**src/rtl/param_register_file_pkg.sv**
```systemverilog
// Shared constants for the parametrised register file: default geometry and
// the LC-3b register numbers.
package rf_pkg;
   localparam int RF_WIDTH     = 16;
   localparam int RF_ADDR_BITS = 3;
   localparam int RF_NREAD     = 2;

   localparam logic [2:0] R0 = 3'd0;
   localparam logic [2:0] R1 = 3'd1;
   localparam logic [2:0] R2 = 3'd2;
   localparam logic [2:0] R3 = 3'd3;
   localparam logic [2:0] R4 = 3'd4;
   localparam logic [2:0] R5 = 3'd5;
   localparam logic [2:0] R6 = 3'd6;
   localparam logic [2:0] R7 = 3'd7;
endpackage

```
**src/rtl/param_register_file_if.sv**
```systemverilog
// Decode/writeback-facing bundle of the register file: read ports, write port,
// reserve port and the drain indicator.
interface param_register_file_if
   import rf_pkg::*;
#(
   parameter int WIDTH     = RF_WIDTH,
   parameter int ADDR_BITS = RF_ADDR_BITS,
   parameter int NREAD     = RF_NREAD
);
   logic [NREAD*ADDR_BITS-1:0] read_add;
   logic [NREAD*WIDTH-1:0]     read_data;
   logic [NREAD-1:0]           read_ready;
   logic                       write;
   logic [ADDR_BITS-1:0]       write_add;
   logic [WIDTH-1:0]           write_data;
   logic                       reserve;
   logic [ADDR_BITS-1:0]       reserve_add;
   logic                       busy_any;

   modport master (
      output read_add, write, write_add, write_data, reserve, reserve_add,
      input  read_data, read_ready, busy_any
   );

   modport slave (
      input  read_add, write, write_add, write_data, reserve, reserve_add,
      output read_data, read_ready, busy_any
   );
endinterface

```
**src/rtl/param_register_file_entry.sv**
```systemverilog
// One register plus its scoreboard busy bit. A reserve on the same edge as a
// write wins the busy bit: the new producer is still outstanding.
module rf_entry #(
   parameter int WIDTH = 16
) (
   input  logic             clk,
   input  logic             reset,
   input  logic             wr_en,
   input  logic [WIDTH-1:0] wr_data,
   input  logic             rsv_en,
   output logic [WIDTH-1:0] q,
   output logic             busy
);
   always_ff @(posedge clk or negedge reset) begin
      if (!reset) begin
         q    <= '0;
         busy <= 1'b0;
      end else begin
         if (wr_en) q <= wr_data;
         if (rsv_en)     busy <= 1'b1;
         else if (wr_en) busy <= 1'b0;
      end
   end
endmodule

```
**src/rtl/param_register_file.sv**
```systemverilog
// Parametrised register file with per-register busy scoreboard.
// Optional same-cycle write-to-read forwarding: define REGFILE_BYPASS_EN.
module param_register_file
   import rf_pkg::*;
#(
   parameter int WIDTH     = RF_WIDTH,
   parameter int ADDR_BITS = RF_ADDR_BITS,
   parameter int NREAD     = RF_NREAD
) (
   input  logic                  clk,
   input  logic                  reset,
   param_register_file_if.slave  rf
);
   localparam int DEPTH = 1 << ADDR_BITS;

   logic [DEPTH-1:0][WIDTH-1:0] regs;
   logic [DEPTH-1:0]            busy;
   logic [DEPTH-1:0]            wr_en;
   logic [DEPTH-1:0]            rsv_en;
   logic [NREAD-1:0][WIDTH-1:0] rdata;
   logic [NREAD-1:0]            rdy;
   logic [ADDR_BITS-1:0]        ra;

   always_comb begin
      wr_en  = '0;
      rsv_en = '0;
      if (rf.write)   wr_en[rf.write_add]    = 1'b1;
      if (rf.reserve) rsv_en[rf.reserve_add] = 1'b1;
   end

   for (genvar e = 0; e < DEPTH; e++) begin : g_entry
      rf_entry #(.WIDTH(WIDTH)) u_entry (
         .clk     (clk),
         .reset   (reset),
         .wr_en   (wr_en[e]),
         .wr_data (rf.write_data),
         .rsv_en  (rsv_en[e]),
         .q       (regs[e]),
         .busy    (busy[e])
      );
   end

   always_comb begin
      rdata = '0;
      rdy   = '0;
      ra    = '0;
      for (int i = 0; i < NREAD; i++) begin
         ra       = rf.read_add[i*ADDR_BITS +: ADDR_BITS];
         rdata[i] = regs[ra];
         rdy[i]   = ~busy[ra];
`ifdef REGFILE_BYPASS_EN
         // Forwarding is suppressed during reset so outputs show the cleared state.
         if (reset && rf.write && (rf.write_add == ra)) begin
            rdata[i] = rf.write_data;
            rdy[i]   = !(rf.reserve && (rf.reserve_add == ra));
         end
`endif
      end
   end

   assign rf.read_data  = rdata;
   assign rf.read_ready = rdy;
   assign rf.busy_any   = |busy;
endmodule

```
**src/flat_wrapper.sv**
```systemverilog
// flat-port wrapper written by rule: the top's interface ports become plain ports
module param_register_file_flat import rf_pkg::*;
#(
   parameter int WIDTH     = RF_WIDTH,
   parameter int ADDR_BITS = RF_ADDR_BITS,
   parameter int NREAD     = RF_NREAD
)
  (clk, reset, rf_read_add, rf_write, rf_write_add, rf_write_data, rf_reserve, rf_reserve_add, rf_read_data, rf_read_ready, rf_busy_any);
  param_register_file_if #(.WIDTH(WIDTH), .ADDR_BITS(ADDR_BITS), .NREAD(NREAD)) rf_i ();
  input  logic clk;
  input  logic reset;
  input wire logic [$bits(rf_i.read_add)-1:0] rf_read_add;
  input wire logic [$bits(rf_i.write)-1:0] rf_write;
  input wire logic [$bits(rf_i.write_add)-1:0] rf_write_add;
  input wire logic [$bits(rf_i.write_data)-1:0] rf_write_data;
  input wire logic [$bits(rf_i.reserve)-1:0] rf_reserve;
  input wire logic [$bits(rf_i.reserve_add)-1:0] rf_reserve_add;
  output wire logic [$bits(rf_i.read_data)-1:0] rf_read_data;
  output wire logic [$bits(rf_i.read_ready)-1:0] rf_read_ready;
  output wire logic [$bits(rf_i.busy_any)-1:0] rf_busy_any;
  assign rf_i.read_add = rf_read_add;
  assign rf_i.write = rf_write;
  assign rf_i.write_add = rf_write_add;
  assign rf_i.write_data = rf_write_data;
  assign rf_i.reserve = rf_reserve;
  assign rf_i.reserve_add = rf_reserve_add;
  assign rf_read_data = rf_i.read_data;
  assign rf_read_ready = rf_i.read_ready;
  assign rf_busy_any = rf_i.busy_any;
  param_register_file #(.WIDTH(WIDTH), .ADDR_BITS(ADDR_BITS), .NREAD(NREAD)) u_core (.clk(clk), .reset(reset), .rf(rf_i));
endmodule
```
**config.mk**
```make
export PLATFORM = asap7
export DESIGN_NAME = param_register_file_flat
export DESIGN_NICKNAME = d
export VERILOG_FILES = /design/src/rtl/param_register_file_pkg.sv /design/src/rtl/param_register_file_if.sv /design/src/rtl/param_register_file_entry.sv /design/src/rtl/param_register_file.sv /design/src/flat_wrapper.sv
export SDC_FILE = /design/constraint.sdc
export NUM_CORES = 1
export LEC_CHECK = 0
export BUFFER_PORTS_ARGS = -buffer_cell BUFx2_ASAP7_75t_R
export CAP_MARGIN = 20
export CORE_AREA = 0.8 0.8 21.1 21.3
export CORNER = BC
export CTS_BUF_LIST = BUFx8_ASAP7_75t_R
export DETAILED_ROUTE_END_ITERATION = 8
export DIE_AREA = 0 0 21.9 22.1
export GPL_TIMING_DRIVEN = 0
export HOLD_SLACK_MARGIN = 6.0
export SLEW_MARGIN = 20
export SYNTH_ARGS = -nofsm -noshare
export SYNTH_HDL_FRONTEND = slang
export SYNTH_SLANG_ARGS = --single-unit
export TNS_END_PERCENT = 20
```
**constraint.sdc**
```tcl
# times in ps, capacitances in fF
create_clock -name clk -period 580 [get_ports clk]
set_input_delay 174 -clock clk [delete_from_list [all_inputs] [get_ports clk]]
set_output_delay 174 -clock clk [all_outputs]
set_load 10 [all_outputs]
```
**asap7_excerpts/config.mk**
```make
# Some lines of asap7/config.mk
# The design's config.mk overrides what is set with ?=.
export DONT_USE_CELLS          = *x1p*_ASAP7* *xp*_ASAP7*
export DONT_USE_CELLS          += SDF* ICG*
export MIN_ROUTING_LAYER       ?= M2
export MIN_CLK_ROUTING_LAYER   ?= M4
export MAX_ROUTING_LAYER       ?= M7
```
**asap7_excerpts/tech.lef**
```lef
# Some lines of asap7/lef/asap7_tech_1x_201209.lef
LAYER M2
  TYPE ROUTING ;
  DIRECTION HORIZONTAL ;
  WIDTH 0.018 ;
  PITCH 0.045 0.036 ;
END M2
LAYER M3
  TYPE ROUTING ;
  DIRECTION VERTICAL ;
  PITCH 0.036 ;
  WIDTH 0.018 ;
END M3
LAYER M4
  TYPE ROUTING ;
  DIRECTION HORIZONTAL ;
  PITCH 0.048 ;
  WIDTH 0.024 ;
END M4
LAYER M5
  TYPE ROUTING ;
  DIRECTION VERTICAL ;
  PITCH 0.048 ;
  WIDTH 0.024 ;
END M5
LAYER M6
  TYPE ROUTING ;
  DIRECTION HORIZONTAL ;
  PITCH 0.064 ;
  WIDTH 0.032 ;
END M6
LAYER M7
  TYPE ROUTING ;
  DIRECTION VERTICAL ;
  PITCH 0.064 ;
  WIDTH 0.032 ;
  TYPE ROUTING ;
  DIRECTION VERTICAL ;
END M7
# Some lines of asap7/lef/asap7sc7p5t_28_R_1x_220121a.lef
SITE asap7sc7p5t
  CLASS CORE ;
  SIZE 0.054 BY 0.270 ;
END asap7sc7p5t
```
**asap7_excerpts/setRC.tcl**
```tcl
# Some lines of asap7/setRC.tcl
# Resistance in kohm and capacitance in fF, per um of wire. Final timing uses extracted values instead.
set_layer_rc -layer M2 -resistance 4.62311E-02 -capacitance 1.84542E-01
set_layer_rc -layer M3 -resistance 3.63251E-02 -capacitance 1.53955E-01
set_layer_rc -layer M4 -resistance 2.03083E-02 -capacitance 1.89434E-01
set_layer_rc -layer M5 -resistance 1.93005E-02 -capacitance 1.71593E-01
set_layer_rc -layer M6 -resistance 1.18619E-02 -capacitance 1.76146E-01
set_layer_rc -layer M7 -resistance 1.25311E-02 -capacitance 1.47030E-01
set_wire_rc -signal -resistance 3.23151E-02 -capacitance 1.73323E-01
set_wire_rc -clock -resistance 5.13971E-02 -capacitance 1.44549E-01
```
**asap7_excerpts/cells.lib**
```liberty
/* Parts of the Liberty data used for synthesis and timing (excerpt, values as in the source). It
   holds, for a selection of cell families, the type with the most instances after synthesis of run
   1. It also covers part of the worst setup path after synthesis of run 1. Delay tables are given
   for some arcs of that path, cut to the rows and columns near its slews and loads. Of an arc's
   conditions, only those that set its delay on the path are kept. The other tables are samples, cut
   to their first index points. All files have the units and conditions of the first. Other cells,
   attributes and tables are omitted. */
/* asap7/lib/NLDM/asap7sc7p5t_AO_RVT_FF_nldm_211120.lib.gz */
library (asap7sc7p5t_AO_RVT_FF_nldm_211120) {
  delay_model : table_lookup;
  capacitive_load_unit (1,ff);
  leakage_power_unit : "1pW";
  time_unit : "1ps";
  voltage_unit : "1V";
  input_threshold_pct_fall : 50;
  input_threshold_pct_rise : 50;
  nom_temperature : 0;
  nom_voltage : 0.77;
  output_threshold_pct_fall : 50;
  output_threshold_pct_rise : 50;
  slew_lower_threshold_pct_fall : 10;
  slew_lower_threshold_pct_rise : 10;
  slew_upper_threshold_pct_fall : 90;
  slew_upper_threshold_pct_rise : 90;
  operating_conditions (PVT_0P77V_0C) {
    process : 1;
    temperature : 0;
    voltage : 0.77;
  }
  lu_table_template (delay_template_7x7_x1) {
    variable_1 : input_net_transition;
    variable_2 : total_output_net_capacitance;
  }
  cell (AO21x1_ASAP7_75t_R) {
    area : 0.08748;
    leakage_power () {
      value : 82.0151;
    }
    pin (Y) {
      direction : output;
      function : "(A1 * A2) + (B)";
      timing () {
        related_pin : "B";
        timing_sense : positive_unate;
        timing_type : combinational;
        when : "(!A1 * A2)";
        cell_fall (delay_template_7x7_x1) {
          index_1 ("5, 10");
          index_2 ("0.72, 1.44");
          values ( \
            "14.9859, 17.1689", \
            "16.1007, 18.2854" \
          );
        }
      }
    }
    pin (A1) {
      direction : input;
      capacitance : 0.620008;
      rise_capacitance : 0.620008;
      fall_capacitance : 0.611597;
    }
    pin (A2) {
      direction : input;
      capacitance : 0.634173;
      rise_capacitance : 0.634173;
      fall_capacitance : 0.634001;
    }
    pin (B) {
      direction : input;
      capacitance : 0.634463;
      rise_capacitance : 0.626818;
      fall_capacitance : 0.634463;
    }
  }
  cell (AOI211x1_ASAP7_75t_R) {
    area : 0.17496;
    pin (Y) {
      direction : output;
      function : "(!A1 * !B * !C) + (!A2 * !B * !C)";
      timing () {
        related_pin : "C";
        timing_sense : negative_unate;
        timing_type : combinational;
        when : "(!A1 * A2 * !B)";
        cell_rise (delay_template_7x7_x1) {
          index_1 ("5, 10, 20");
          index_2 ("5.76, 11.52");
          values ( \
            "27.9258, 49.6678", \
            "29.3184, 51.086", \
            "32.1531, 53.9814" \
          );
        }
      }
    }
    pin (A1) {
      direction : input;
      capacitance : 0.91577;
      rise_capacitance : 0.9071;
      fall_capacitance : 0.91577;
    }
    pin (A2) {
      direction : input;
      capacitance : 0.997;
      rise_capacitance : 0.981187;
      fall_capacitance : 0.997;
    }
    pin (B) {
      direction : input;
      capacitance : 0.975073;
      rise_capacitance : 0.958762;
      fall_capacitance : 0.975073;
    }
    pin (C) {
      direction : input;
      capacitance : 1.05968;
      rise_capacitance : 1.05968;
      fall_capacitance : 1.05803;
    }
  }
}
/* asap7/lib/NLDM/asap7sc7p5t_INVBUF_RVT_FF_nldm_220122.lib.gz */
library (asap7sc7p5t_INVBUF_RVT_FF_nldm_211120) {
  lu_table_template (delay_template_7x7_x1) {
    variable_1 : input_net_transition;
    variable_2 : total_output_net_capacitance;
  }
  cell (BUFx6f_ASAP7_75t_R) {
    area : 0.1458;
    pin (Y) {
      direction : output;
      function : "A";
      timing () {
        related_pin : "A";
        timing_sense : positive_unate;
        timing_type : combinational;
        cell_rise (delay_template_7x7_x1) {
          index_1 ("5, 10");
          index_2 ("5.76, 11.52, 23.04, 46.08");
          values ( \
            "12.8783, 15.8158, 21.211, 31.6714", \
            "14.4453, 17.3573, 22.7503, 33.1754" \
          );
        }
      }
    }
    pin (A) {
      direction : input;
      capacitance : 1.33316;
      rise_capacitance : 1.33316;
      fall_capacitance : 1.32962;
    }
  }
}
/* asap7/lib/NLDM/asap7sc7p5t_OA_RVT_FF_nldm_211120.lib.gz */
library (asap7sc7p5t_OA_RVT_FF_nldm_211120) {
  lu_table_template (delay_template_7x7_x1) {
    variable_1 : input_net_transition;
    variable_2 : total_output_net_capacitance;
  }
  cell (OA211x2_ASAP7_75t_R) {
    area : 0.11664;
    leakage_power () {
      value : 109.87;
    }
    pin (Y) {
      direction : output;
      function : "(A1 * B * C) + (A2 * B * C)";
      timing () {
        related_pin : "C";
        timing_sense : positive_unate;
        timing_type : combinational;
        when : "(A1 * A2 * B)";
        cell_fall (delay_template_7x7_x1) {
          index_1 ("5, 10, 20");
          index_2 ("1.44, 2.88, 5.76");
          values ( \
            "27.1437, 30.0481, 34.6625", \
            "28.6706, 31.5883, 36.2155", \
            "31.9513, 34.8739, 39.486" \
          );
        }
      }
    }
    pin (A1) {
      direction : input;
      capacitance : 0.541166;
      rise_capacitance : 0.536639;
      fall_capacitance : 0.541166;
    }
    pin (A2) {
      direction : input;
      capacitance : 0.570419;
      rise_capacitance : 0.570067;
      fall_capacitance : 0.570419;
    }
    pin (B) {
      direction : input;
      capacitance : 0.437017;
      rise_capacitance : 0.437017;
      fall_capacitance : 0.430291;
    }
    pin (C) {
      direction : input;
      capacitance : 0.447261;
      rise_capacitance : 0.447261;
      fall_capacitance : 0.439142;
    }
  }
}
/* asap7/lib/NLDM/asap7sc7p5t_SIMPLE_RVT_FF_nldm_211120.lib.gz */
library (asap7sc7p5t_SIMPLE_RVT_FF_nldm_250407) {
  lu_table_template (delay_template_7x7) {
    variable_1 : input_net_transition;
    variable_2 : total_output_net_capacitance;
  }
  cell (NAND2x1_ASAP7_75t_R) {
    area : 0.08748;
    cell_leakage_power : 73.0228;
    leakage_power () {
      value : 73.0228;
    }
    pin (Y) {
      direction : output;
      function : "(!A) + (!B)";
      timing () {
        related_pin : "B";
        timing_sense : negative_unate;
        timing_type : combinational;
        cell_fall (delay_template_7x7) {
          index_1 ("10, 20, 40");
          index_2 ("0.72, 1.44");
          values ( \
            "6.2146, 8.04685", \
            "7.52647, 9.95867", \
            "9.01385, 12.2779" \
          );
        }
      }
    }
    pin (A) {
      direction : input;
      capacitance : 1.07898;
      rise_capacitance : 1.07898;
      fall_capacitance : 1.04531;
    }
    pin (B) {
      direction : input;
      capacitance : 1.08055;
      rise_capacitance : 1.07894;
      fall_capacitance : 1.08055;
    }
  }
}
/* asap7/lib/NLDM/asap7sc7p5t_SEQ_RVT_FF_nldm_220123.lib */
library (asap7sc7p5t_SEQ_RVT_FF_nldm_220123) {
  power_lut_template (passive_power_template_7x1) {
    variable_1 : input_transition_time;
  }
  cell (DFFASRHQNx1_ASAP7_75t_R) {
    area : 0.37908;
    leakage_power () {
      value : 190.671;
    }
    pin (QN) {
      direction : output;
      function : "IQN";
    }
    pin (CLK) {
      direction : input;
      capacitance : 0.503152;
      rise_capacitance : 0.503152;
      fall_capacitance : 0.502958;
      internal_power () {
        when : "(!D * !RESETN * !SETN * !QN)";
        rise_power (passive_power_template_7x1) {
          index_1 ("5, 10, 20");
          values ( \
            "0.3345, 0.32966, 0.324972" \
          );
        }
      }
    }
    pin (D) {
      direction : input;
      capacitance : 0.623429;
      rise_capacitance : 0.623429;
      fall_capacitance : 0.620511;
    }
    pin (RESETN) {
      direction : input;
      capacitance : 0.802909;
      rise_capacitance : 0.802909;
      fall_capacitance : 0.800303;
    }
    pin (SETN) {
      direction : input;
      capacitance : 1.16446;
      rise_capacitance : 1.16211;
      fall_capacitance : 1.16446;
    }
    ff (IQN,IQNN) {
      clear : "!SETN";
      clocked_on : "CLK";
      next_state : "!D";
      preset : "!RESETN";
    }
  }
}
```
# Use of the excerpt's cells after synthesis of run 1

Cells by type:

| cell type        | count | area of all instances (sq um) |
|---|---|---|
| NAND2x1          | 184   | 16.096 |
| DFFASRHQNx1      | 136   | 51.555 |
| OA211x2          | 132   | 15.396 |
| AO21x1           | 82    | 7.173 |
| BUFx6f           | 26    | 3.791 |
| AOI211x1         | 2     | 0.350 |
| other types (19) | 325   | 27.629 |
| all cells        | 887   | 121.991 |

# Cell delays on the worst setup path before layout of run 1

Ideal clock, no wire load.

Kind: input-to-output
Input arrival: 174.0 ps

Arc by arc:

| cell type | pins | edges      | slew at the input (ps) | output load (fF) | arc delay (ps) | arrival at the output (ps) |
|---|---|---|---|---|---|---|
| BUFx6f    | A->Y | rise->rise | 0.0                    | 11.85            | 14.4           | 188.4 |
| BUFx12f   | A->Y | rise->rise | 15.2                   | 12.83            | 16.8           | 205.2 |
| NAND2x1   | B->Y | rise->fall | 11.3                   | 0.44             | 5.6            | 210.9 |
| OA211x2   | C->Y | fall->fall | 7.9                    | 0.63             | 26.4           | 237.3 |
| AO21x1    | B->Y | fall->fall | 9.2                    | 1.06             | 17.0           | 254.2 |
| AOI211x1  | C->Y | fall->rise | 8.8                    | 10.00            | 45.0           | 299.2 |

Arrival time: 299.2 ps
Data required time: 406.0 ps
Path slack: 106.8 ps

==> out/qor.txt, run 1 <==
=================================================================================
Cells after Synth                                                             887
Post-detailed-routing wire length                                         3412 um
Vias per std cell                                                           7.433
Type of origin of the critical path                                  primary input
Clk buf depth                                                                   2
Hold Path Sink                                                       u_core.g_entry[0].u_entry.busy
DRC viols                                                                       0
Nets                                                                         1139
FF-to-FF Start                                                       u_core.g_entry[5].u_entry.busy
Beginning of the worst hold path                                     u_core.g_entry[0].u_entry.busy
Number of global-route vias before repair                                    8151
Slew @ Worst Pin                                                         122.0 ps
Arrival time worst endpoint                                                331 ps
Num ports                                                                      67
Number of max-cap violations                                                    0
M4 wirelength from detailed routing                                        296 um
CP max stage cell                                                         OA211x2
Die W                                                                    21.90 um
Setup-failing EPs final                                                         0
Sum of net half-perimeters after detailed placement                       2608 um
Wire length of the first global-routing pass                              4964 um
Fraction of final layout cells sized beyond drive strength 1               0.3247
Clock Latency Late Sink                                                     49 ps
Register-to-Register Setup Slack                                           484 ps
Post-DRT Antenna Nets                                                           0
Resize count post-CTS                                                           0
Critical Path Max Stage Delay                                               31 ps
Num Clock Sinks                                                               136
CP required                                                                406 ps
Crit path kind                                                             in2out
CP delay by family, top                                              buffers and inverters
Main area contributors after synthesis                               DFFASRHQNx1 42%, NAND2x1 13%, OA211x2 13%
CP Buf/Inv Count                                                                3
Share of Yosys cell area claimed by the top area cell type                 0.4226
Average wire length per cell after detail routing                        2.691 um
Detailed-routing iteration count for the pre-antenna-repair pass                4
Tightest hold margin                                                     40.95 ps
IR Drop Worst-Case VDD                                                   2.260 mV
Ys Warns                                                                        1
Count of distinct cell types in the synthesized netlist                        25
Areal power density over the cells                                    8390 nW/um2
Final sum of negative setup slack                                            0 ps
Count of final hold-check violations                                            0
Number of register bits inferred by synthesis                                 136
Area grow syn2layout                                                       16.31%
Standard-cell rows                                                             75
Die area                                                                484.0 um2
Core area                                                               410.1 um2
Min Clock Period, post-route                                             504.5 ps
Overall track demand over capacity in global routing                      0.08495
Initial drt markers                                                           243
Peak clock frequency supported by timing                                 1982 MHz
Unrepaired setup endpoints after global routing                             false
Layout Skew                                                                  0 ps
Ant diodes                                                                      0
Avg Cell Area, Syn                                                     0.1375 um2
End of the worst register-to-register path                           u_core.g_entry[5].u_entry.busy
Total overflow reported by the global router                                    0
Outcome                                                              finished, final reports clean
Inserted Clock Buffers                                                         17
Master cell of the clock root buffer                                        BUFx8
Largest fanout on the critical path                                            10
Routed vias                                                                  9425
Crit path capture type                                                 output pin
Worst setup startpoint                                               rf_read_add[2]
Final period utilization                                                   0.8698
Cell area after technology mapping                                      122.0 um2
Total routed wire length on the M2 layer                                  1298 um
Critical-path cell list                                              BUFx2 -> NOR2x2 -> BUFx2 -> OA211x2 -> OR4x1 -> BUFx2
Last weighted congestion value of the routability-driven placer            0.5868
Lkg Pwr                                                                  77.46 nW
CTS H-tree depth                                                                4
Count of buffers added by post-CTS timing repair for setup                      0
Effective utilization at floorplan                                         0.2975
Cell count of the worst hold path                                               1
Type of the tightest min-delay check                                      reg2reg
Slew HR                                                                    0.6187
Number of cells on the worst reg-to-reg path                                    2
Die outline height                                                       22.10 um
Yosys top cell by area                                                DFFASRHQNx1
Maximum number of pins on one net before global-route repair                   56
Max-slew violations                                                             0
Clock slew seen by the registers of the worst setup and hold paths          12 ps
Number of hold buffers added after cts                                          0
CTS tree                                                                     done
Share of the yosys chip area belonging to registers                        0.4226
Number of buffer cells added on primary ports                                  64
Crit-path most repeated cell                                                BUFx2
Detail Route M3 WL                                                        1737 um
=================================================================================
-- cell usage after synthesis (all sizes together) --
master and count:
AND2 6, AND3 2, AND4 4, AND5 1, AO21 82, AO32 6, AOI211 2, BUF 70
DFFASRHQN 136, INV 85, NAND2 184, NOR2 85, OA21 52, OA211 132, OAI21 2, OR4 37
TIEHI 1
-- worst max-delay path by stage --
stage                             to  cells after the start  slack (ps)
detailed placement  rf_read_data[29]                      6          78
CTS                 rf_read_data[29]                      6          78
finish               rf_read_data[5]                      6          75
floorplan           rf_read_ready[0]                      6         107
global route        rf_read_data[12]                      6          73
global placement    rf_read_data[13]                      6          78
-- per-layer routing --
metal	part of all wire	vias to the layer above	global-route usage
M6	0.0018	0	0
M3	0.51	576	0.1777
M2	0.38	5436	0.1982
M4	0.087	84	0.01705
M7	0	-	0
M1	-	3327	-
M5	0.021	2	0.02022
-- layout make-up --
cell class	count	area [um2]
fill	2002	268.2
multi-input combinational	595	58.16
sequential	136	51.55
buffer	70	8.427
tie	136	5.949
timing repair buffer	66	5.336
tap	150	4.374
inverter	85	3.805
clock buffer	21	3.674
clock inverter	9	0.6124
-- worst reg2reg max path, stage by stage (launching register included) --
cell,delay [ps]
DFFASRHQNx1,55
INVx1,11
AO32x1,18
-- cells by family (layout without fill, tap and decap cells) --
logic type,count (synthesis),after routing,synth area share
compound gates,276,276,0.2390
buf+inv,155,251,0.1003
flops,136,136,0.4226
other cells,1,136,0.0003586
simple gates,319,319,0.2377
-- state kept, by name, summed over array words and instances, names as in the netlist --
name / flops
u_core.g_entry.u_entry.busy: 8
u_core.g_entry.u_entry.q: 128
-- power by group --
part | total, mW | switching, mW | internal, mW
clock | 0.306 | 0.137 | 0.169
sequential | 0.487 | 0.0796 | 0.407
combinational | 0.398 | 0.213 | 0.184
-- metrics by stage --
stage / std cells / utilization / area (um2) / power (mW) / setup WS [ps]
4_1_cts: 1268 / 0.3460 / 141.9 / 1.192 / 77.81
3_3_place_gp: 1236 / 0.3339 / 136.9 / 0.8833 / 78.26
3_5_place_dp: 1238 / 0.3356 / 137.6 / 0.8858 / 77.91
2_1_floorplan: 1022 / - / 127.9 / 0.8075 / 106.8
5_1_grt: 1268 / 0.3460 / 141.9 / 1.224 / 73.33
6_report: 1268 / 0.3460 / 141.9 / 1.190 / 75.49
-- cells in the final DEF (no fill, tap or decap), types with 6 or more instances in the layout --
cell         count
BUFx3           13
BUFx4f          11
INVx1           82
BUFx2           79
AO32x1           6
BUFx8           21
OA21x2          52
OA211x2        132
OR4x1           37
BUFx6f          26
NAND2x1        184
DFFASRHQNx1    136
NOR2x1          81
TIEHIx1        136
AO21x1          82
Note: power is estimated with default switching activity, not from simulation.
==> run 2: changes to the inputs <==
BUFFER_PORTS_ARGS = -buffer_cell BUFx3_ASAP7_75t_R   (was -buffer_cell BUFx2_ASAP7_75t_R)
GPL_ROUTABILITY_DRIVEN = 0   (was not set)
==> run 2 against run 1 <==
Effect of this change:
- hold slack improved by 0.54 ps
- flip-flop and latch count is the same
- critical path depth is the same
- combinational power grew 2%
- critical path type unchanged
- cell count increased by 0.16%
- via count decreased by 1.6%
- first-iteration DRC count fell by 7.4%
- wire length is 0.76% lower
- worst setup slack better by 8.8 ps
- critical endpoint is now rf_read_data[13]
- non-clock buffer count unchanged
==> out/qor.txt, run 2 (synthesis gave the netlist of run 1 again) <==
=================================================================================
Power after layout                                                       1.199 mW   +0.67%
Overall track demand over capacity in global routing                      0.08489   about the same
Outcome                                                              finished, final reports clean
Area grow syn2layout                                                       17.08%
Clock Latency Late Sink                                                     52 ps   +3 ps
Fraction of final layout cells sized beyond drive strength 1               0.3250   about the same
Num Clock Sinks                                                               136   unchanged
Final period utilization                                                   0.8548   -0.01509
Maximum number of pins on one net before global-route repair                   57   +1.8%
Most common library cell in the layout ignoring fill and taps             NAND2x1
Final sum of negative setup slack                                            0 ps   unchanged
Largest registers in the final layout                                u_core.g_entry.u_entry.q x128, u_core.g_entry.u_entry.busy x8
Type of origin of the critical path                                  primary input
Count of buffers added by post-CTS timing repair for setup                      0   unchanged
Number of buffer cells added on primary ports                                  64   unchanged
Sum of net half-perimeters after detailed placement                       2616 um   +0.31%
Total overflow reported by the global router                                    0   unchanged
DRC viols                                                                       0   unchanged
Routed vias                                                                  9276   -1.6%
CP required                                                                406 ps   about the same
Areal power density over the cells                                    8391 nW/um2   about the same
Leading cell types in the layout, fill and taps excluded             184 x NAND2x1, 136 x DFFASRHQNx1, 136 x TIEHIx1
Crit path kind                                                             in2out
Crit path capture type                                                 output pin
IR Drop Worst-Case VDD                                                   1.998 mV   -12%
Setup-failing EPs final                                                         0   unchanged
Number of global-route vias before repair                                    8300   +1.8%
Detailed-routing iteration count for the pre-antenna-repair pass                4   unchanged
Min Clock Period, post-route                                             495.8 ps   -8.754 ps
Tightest hold margin                                                     41.49 ps   +0.5431 ps
Post-DRT Antenna Nets                                                           0   unchanged
Die area                                                                484.0 um2   unchanged
Register containing the most flip-flops in the final layout          u_core.g_entry.u_entry.q
Inserted Clock Buffers                                                         17   unchanged
Number of max-cap violations                                                    0   unchanged
Final worst-path setup slack                                             84.24 ps   +8.754 ps
Average wire length per cell after detail routing                        2.666 um   -0.92%
Ant diodes                                                                      0   unchanged
Max-slew violations                                                             0   unchanged
Worst slack at placement                                                 86.48 ps   +8.565 ps
Number of flip-flops in the largest register                                  128   unchanged
Resize count post-CTS                                                           0   unchanged
CP delay by family, top                                              buffers and inverters
Number of hold buffers added after cts                                          0   unchanged
CP max stage cell                                                           OR4x1
Peak clock frequency supported by timing                                 2017 MHz   +1.8%
Core area                                                               410.1 um2   unchanged
Master cell of the clock root buffer                                        BUFx8
Initial drt markers                                                           225   -7.4%
Total of fill cells in the finished design                                   2008   +0.30%
Vias per std cell                                                           7.304   -1.7%
Die W                                                                    21.90 um   unchanged
Slew @ Worst Pin                                                         98.17 ps   -23.85 ps
Critical-path cell list                                              BUFx3 -> NOR2x2 -> BUFx2 -> OA211x2 -> OR4x1 -> BUFx3
Slew HR                                                                    0.6932   +0.07453
Die outline height                                                       22.10 um   unchanged
Count of final hold-check violations                                            0   unchanged
Arrival time worst endpoint                                                322 ps   -9 ps
CTS H-tree depth                                                                4   unchanged
Num ports                                                                      67   unchanged
Standard-cell rows                                                             75   unchanged
CTS tree                                                                     done
Lkg Pwr                                                                  78.83 nW   +1.8%
Nets                                                                         1139   unchanged
Clk buf depth                                                                   2   unchanged
Effective utilization at floorplan                                         0.2975   unchanged
Post-detailed-routing wire length                                         3386 um   -0.76%
Crit-path most repeated cell                                                BUFx3
Unrepaired setup endpoints after global routing                             false
Wire length of the first global-routing pass                              4981 um   +0.34%
Clock slew seen by the registers of the worst setup and hold paths          13 ps   about the same
Layout Skew                                                                  0 ps   unchanged
Largest fanout on the critical path                                            10   unchanged
CP Buf/Inv Count                                                                3   unchanged
Critical Path Max Stage Delay                                               31 ps   about the same
Type of the tightest min-delay check                                      reg2reg
=================================================================================
-- run 2: cell count changes in the layout (fill, tap and decap cells not counted), sizes merged --
cell,before,now
BUF,157,155
INV,94,98
-- run 2: where the power goes --
part	internal, mW	leakage [nW]	switching [mW]
combinational	0.193	59.1	0.214
clock	0.158	3.56	0.147
sequential	0.407	16.2	0.0797
-- run 2: final cells by class --
| class | instances | area (um2) | share of cell area |
|---|---|---|---|
| Multi-Input combinational cell | 595 | 58.16 | 0.4072 |
| Sequential cell | 136 | 51.55 | 0.3610 |
| Buffer | 70 | 8.427 | 0.05900 |
| Timing Repair Buffer | 66 | 6.255 | 0.04379 |
| Tie cell | 136 | 5.949 | 0.04165 |
| Tap cell | 150 | 4.374 | 0.03062 |
| Inverter | 85 | 3.805 | 0.02664 |
| Clock buffer | 19 | 3.324 | 0.02327 |
| Clock inverter | 13 | 0.9769 | 0.006840 |
-- run 2: worst paths after layout --
path	start	endpoint	slack (ps)	depth (start not counted)
setup / recovery	rf_read_add[2]	rf_read_data[13]	84	6
hold / removal	u_core.g_entry[0].u_entry.busy	u_core.g_entry[0].u_entry.busy	41	1
setup reg to reg	u_core.g_entry[3].u_entry.busy	u_core.g_entry[3].u_entry.busy	484	2
hold reg to reg	u_core.g_entry[0].u_entry.busy	u_core.g_entry[0].u_entry.busy	41	1
max in group asynchronous	reset	u_core.g_entry[3].u_entry.q[7]	342	3
min in group asynchronous	reset	u_core.g_entry[6].u_entry.q[1]	130	1
-- run 2: through the flow --
stage | cells | util | area [um2]
final | 1270 | 0.3483 | 142.8
after global routing | 1270 | 0.3483 | 142.8
after CTS | 1270 | 0.3483 | 142.8
after detailed placement | 1238 | 0.3378 | 138.5
after global placement | 1236 | 0.3362 | 137.9
after floorplan | 1022 | - | 127.9
-- run 2: per-layer routing --
layer | track usage | vias up | wire [um]
M2 | 0.1993 | 5321 | 1340
M3 | 0.1778 | 539 | 1705
M4 | 0.01833 | 87 | 273
M5 | 0.01713 | 0 | 66
M6 | 0 | 0 | 0
M7 | 0 | - | 0
M1 | - | 3329 | -
==> run 3: changes to the inputs <==
CELL_PAD_IN_SITES_DETAIL_PLACEMENT = 1   (was not set)
CELL_PAD_IN_SITES_GLOBAL_PLACEMENT = 1   (was not set)
PLACE_DENSITY_LB_ADDON = 0.1   (was not set)
==> run 3 against run 2 <==
Effect of this change:
- sequential share of layout area about the same
- sequential power about the same
- wire length is 15% higher
- clock skew did not move
- maximum frequency increased by 0.26%
- die area unchanged
- first-iteration DRC count grew 18%
==> out/qor.txt, run 3 (synthesis gave the netlist of run 1 again) <==
=================================================================================
Number of hold buffers added after cts                                          0   unchanged
Total of fill cells in the finished design                                   2407   +20%
Final period utilization                                                   0.8525   -0.002251
Power after layout                                                       1.207 mW   +0.72%
Most common library cell in the layout ignoring fill and taps             NAND2x1
Die outline height                                                       22.10 um   unchanged
Final non-filler cell total                                                  1266   -0.31%
Clock Power Share                                                           0.254   about the same
Nets                                                                         1139   unchanged
Wire length of the first global-routing pass                              5531 um   +11%
Sum of net half-perimeters after detailed placement                       2945 um   +13%
Fraction of final layout cells sized beyond drive strength 1               0.3217   -0.003315
Die W                                                                    21.90 um   unchanged
Number of buffer cells added on primary ports                                  64   unchanged
Clk buf depth                                                                   2   unchanged
Area grow syn2layout                                                       16.98%   about the same
Largest registers in the final layout                                u_core.g_entry.u_entry.q x128, u_core.g_entry.u_entry.busy x8
Unrepaired setup endpoints after global routing                             false
Sequential group share of total power                                       0.405   about the same
Switching share of power                                                   0.3589   -0.008381
Number of max-cap violations                                                    0   unchanged
Register-to-Register Setup Slack                                           482 ps   -2 ps
Outcome                                                              finished, final reports clean
Vias per std cell                                                           7.476   +2.3%
Routed vias                                                                  9464   +2.0%
Standard-cell rows                                                             75   unchanged
Post-DRT Antenna Nets                                                           0   unchanged
Peak clock frequency supported by timing                                 2022 MHz   +0.26%
Ant diodes                                                                      0   unchanged
FF-to-FF Start                                                       u_core.g_entry[3].u_entry.busy
CTS tree                                                                     done
Leading cell types in the layout, fill and taps excluded             184 x NAND2x1, 136 x DFFASRHQNx1, 136 x TIEHIx1
Num Clock Sinks                                                               136   unchanged
Crit path capture type                                                 output pin
Combinational share of power                                                0.341   +0.002
Register containing the most flip-flops in the final layout          u_core.g_entry.u_entry.q
CTS H-tree depth                                                                4   unchanged
Count of placed standard cells including taps                                1238   unchanged
CP required                                                                406 ps   about the same
Overall track demand over capacity in global routing                      0.09700   +0.01211
Layout Skew                                                                  0 ps   unchanged
Net switching power                                                     0.4332 mW   -1.6%
Count of final hold-check violations                                            0   unchanged
End of the worst register-to-register path                           u_core.g_entry[3].u_entry.busy
Inserted Clock Buffers                                                         17   unchanged
Num ports                                                                      67   unchanged
Setup-failing EPs final                                                         0   unchanged
Master cell of the clock root buffer                                        BUFx8
Total overflow reported by the global router                                    0   unchanged
Worst setup path endpoint                                            rf_read_data[29]
Initial drt markers                                                           266   +18%
Resize count post-CTS                                                           0   unchanged
Slew HR                                                                    0.6567   -0.03655
Areal power density over the cells                                    8459 nW/um2   +0.81%
Effective utilization at floorplan                                         0.2975   unchanged
Clock slew seen by the registers of the worst setup and hold paths          11 ps   -2 ps
Type of the tightest min-delay check                                      reg2reg
Tightest hold margin                                                     41.93 ps   +0.4330 ps
Final sum of negative setup slack                                            0 ps   unchanged
Maximum number of pins on one net before global-route repair                   57   unchanged
IR Drop Worst-Case VDD                                                   1.892 mV   -5.3%
Type of origin of the critical path                                  primary input
Lkg Pwr                                                                  78.80 nW   about the same
Post-detailed-routing wire length                                         3878 um   +15%
Detailed-routing iteration count for the pre-antenna-repair pass                4   unchanged
Cell count of the worst hold path                                               1   unchanged
Clock Latency Late Sink                                                     49 ps   -4 ps
Arrival time worst endpoint                                                320 ps   about the same
Count of buffers added by post-CTS timing repair for setup                      0   unchanged
Average wire length per cell after detail routing                        3.063 um   +15%
Largest fanout on the critical path                                            10   unchanged
Slew @ Worst Pin                                                         109.9 ps   +11.69 ps
Number of global-route vias before repair                                    8267   -0.40%
Core area                                                               410.1 um2   unchanged
Min Clock Period, post-route                                             494.5 ps   -1.305 ps
Cell-internal power                                                     0.7738 mW   +2.1%
Max-slew violations                                                             0   unchanged
Die area                                                                484.0 um2   unchanged
DRC viols                                                                       0   unchanged
Worst setup startpoint                                               rf_read_add[4]
Crit path kind                                                             in2out
Number of cells on the worst reg-to-reg path                                    2   unchanged
Number of flip-flops in the largest register                                  128   unchanged
=================================================================================
==> run 3: cell types whose count changed in the layout (fill, tap and decap cells not counted), sizes merged <==
cell	previous run	this run
INV	98	91
BUF	155	158
==> run 3: critical path, cell delays in order <==
cell and delay, ps:
BUFx3 15, INVx3 8, NOR2x2 14, BUFx4f 21, OA211x2 28, OR4x1 30
BUFx3 24
==> run 3: routing by layer <==
layer / vias to the layer above / global-route usage / wire (um)
M7: - / 0 / 0
M6: 0 / 0 / 0
M5: 0 / 0.02097 / 75
M4: 68 / 0.02665 / 279
M3: 491 / 0.1813 / 1771
M2: 5580 / 0.2472 / 1751
M1: 3325 / - / -
==> run 3: worst min path at each step <==
stage | start | end
CTS | u_core.g_entry[0].u_entry.busy | u_core.g_entry[0].u_entry.busy
floorplan | u_core.g_entry[0].u_entry.busy | u_core.g_entry[0].u_entry.busy
global placement | u_core.g_entry[0].u_entry.busy | u_core.g_entry[0].u_entry.busy
detailed placement | u_core.g_entry[0].u_entry.busy | u_core.g_entry[0].u_entry.busy
global route | u_core.g_entry[0].u_entry.busy | u_core.g_entry[0].u_entry.busy
finish | u_core.g_entry[0].u_entry.busy | u_core.g_entry[0].u_entry.busy
==> run 3: metrics by stage <==
| stage | cell area, um2 | utilization | setup WS (ps) |
|---|---|---|---|
| floorplan | 127.9 | - | 106.8 |
| global placement | 137.9 | 0.3362 | 87.44 |
| detailed placement | 138.5 | 0.3378 | 87.51 |
| CTS | 142.7 | 0.3480 | 87.24 |
| global route | 142.7 | 0.3480 | 82.84 |
| finish | 142.7 | 0.3480 | 85.55 |
==> run 3: cell type report <==
type | count | area [um2] | share of cell area
inverters | 85 | 3.805 | 0.02667
clock buffers | 22 | 3.849 | 0.02697
clock inverters | 6 | 0.3353 | 0.002350
multi-input cells | 595 | 58.16 | 0.4075
plain buffers | 70 | 8.427 | 0.05905
well taps | 150 | 4.374 | 0.03065
tie cells | 136 | 5.949 | 0.04168
flip-flops and latches | 136 | 51.55 | 0.3613
repair buffers | 66 | 6.255 | 0.04383
==> run 3: power groups by stage <==
stage          clock (mW)  combinational [mW]  sequential (mW)
3_3_place_gp            0               0.406            0.495
4_1_cts             0.314               0.411            0.489
2_1_floorplan           0               0.325            0.483
6_report            0.307               0.411            0.489
3_5_place_dp            0               0.410            0.493
5_1_grt             0.324               0.428            0.494
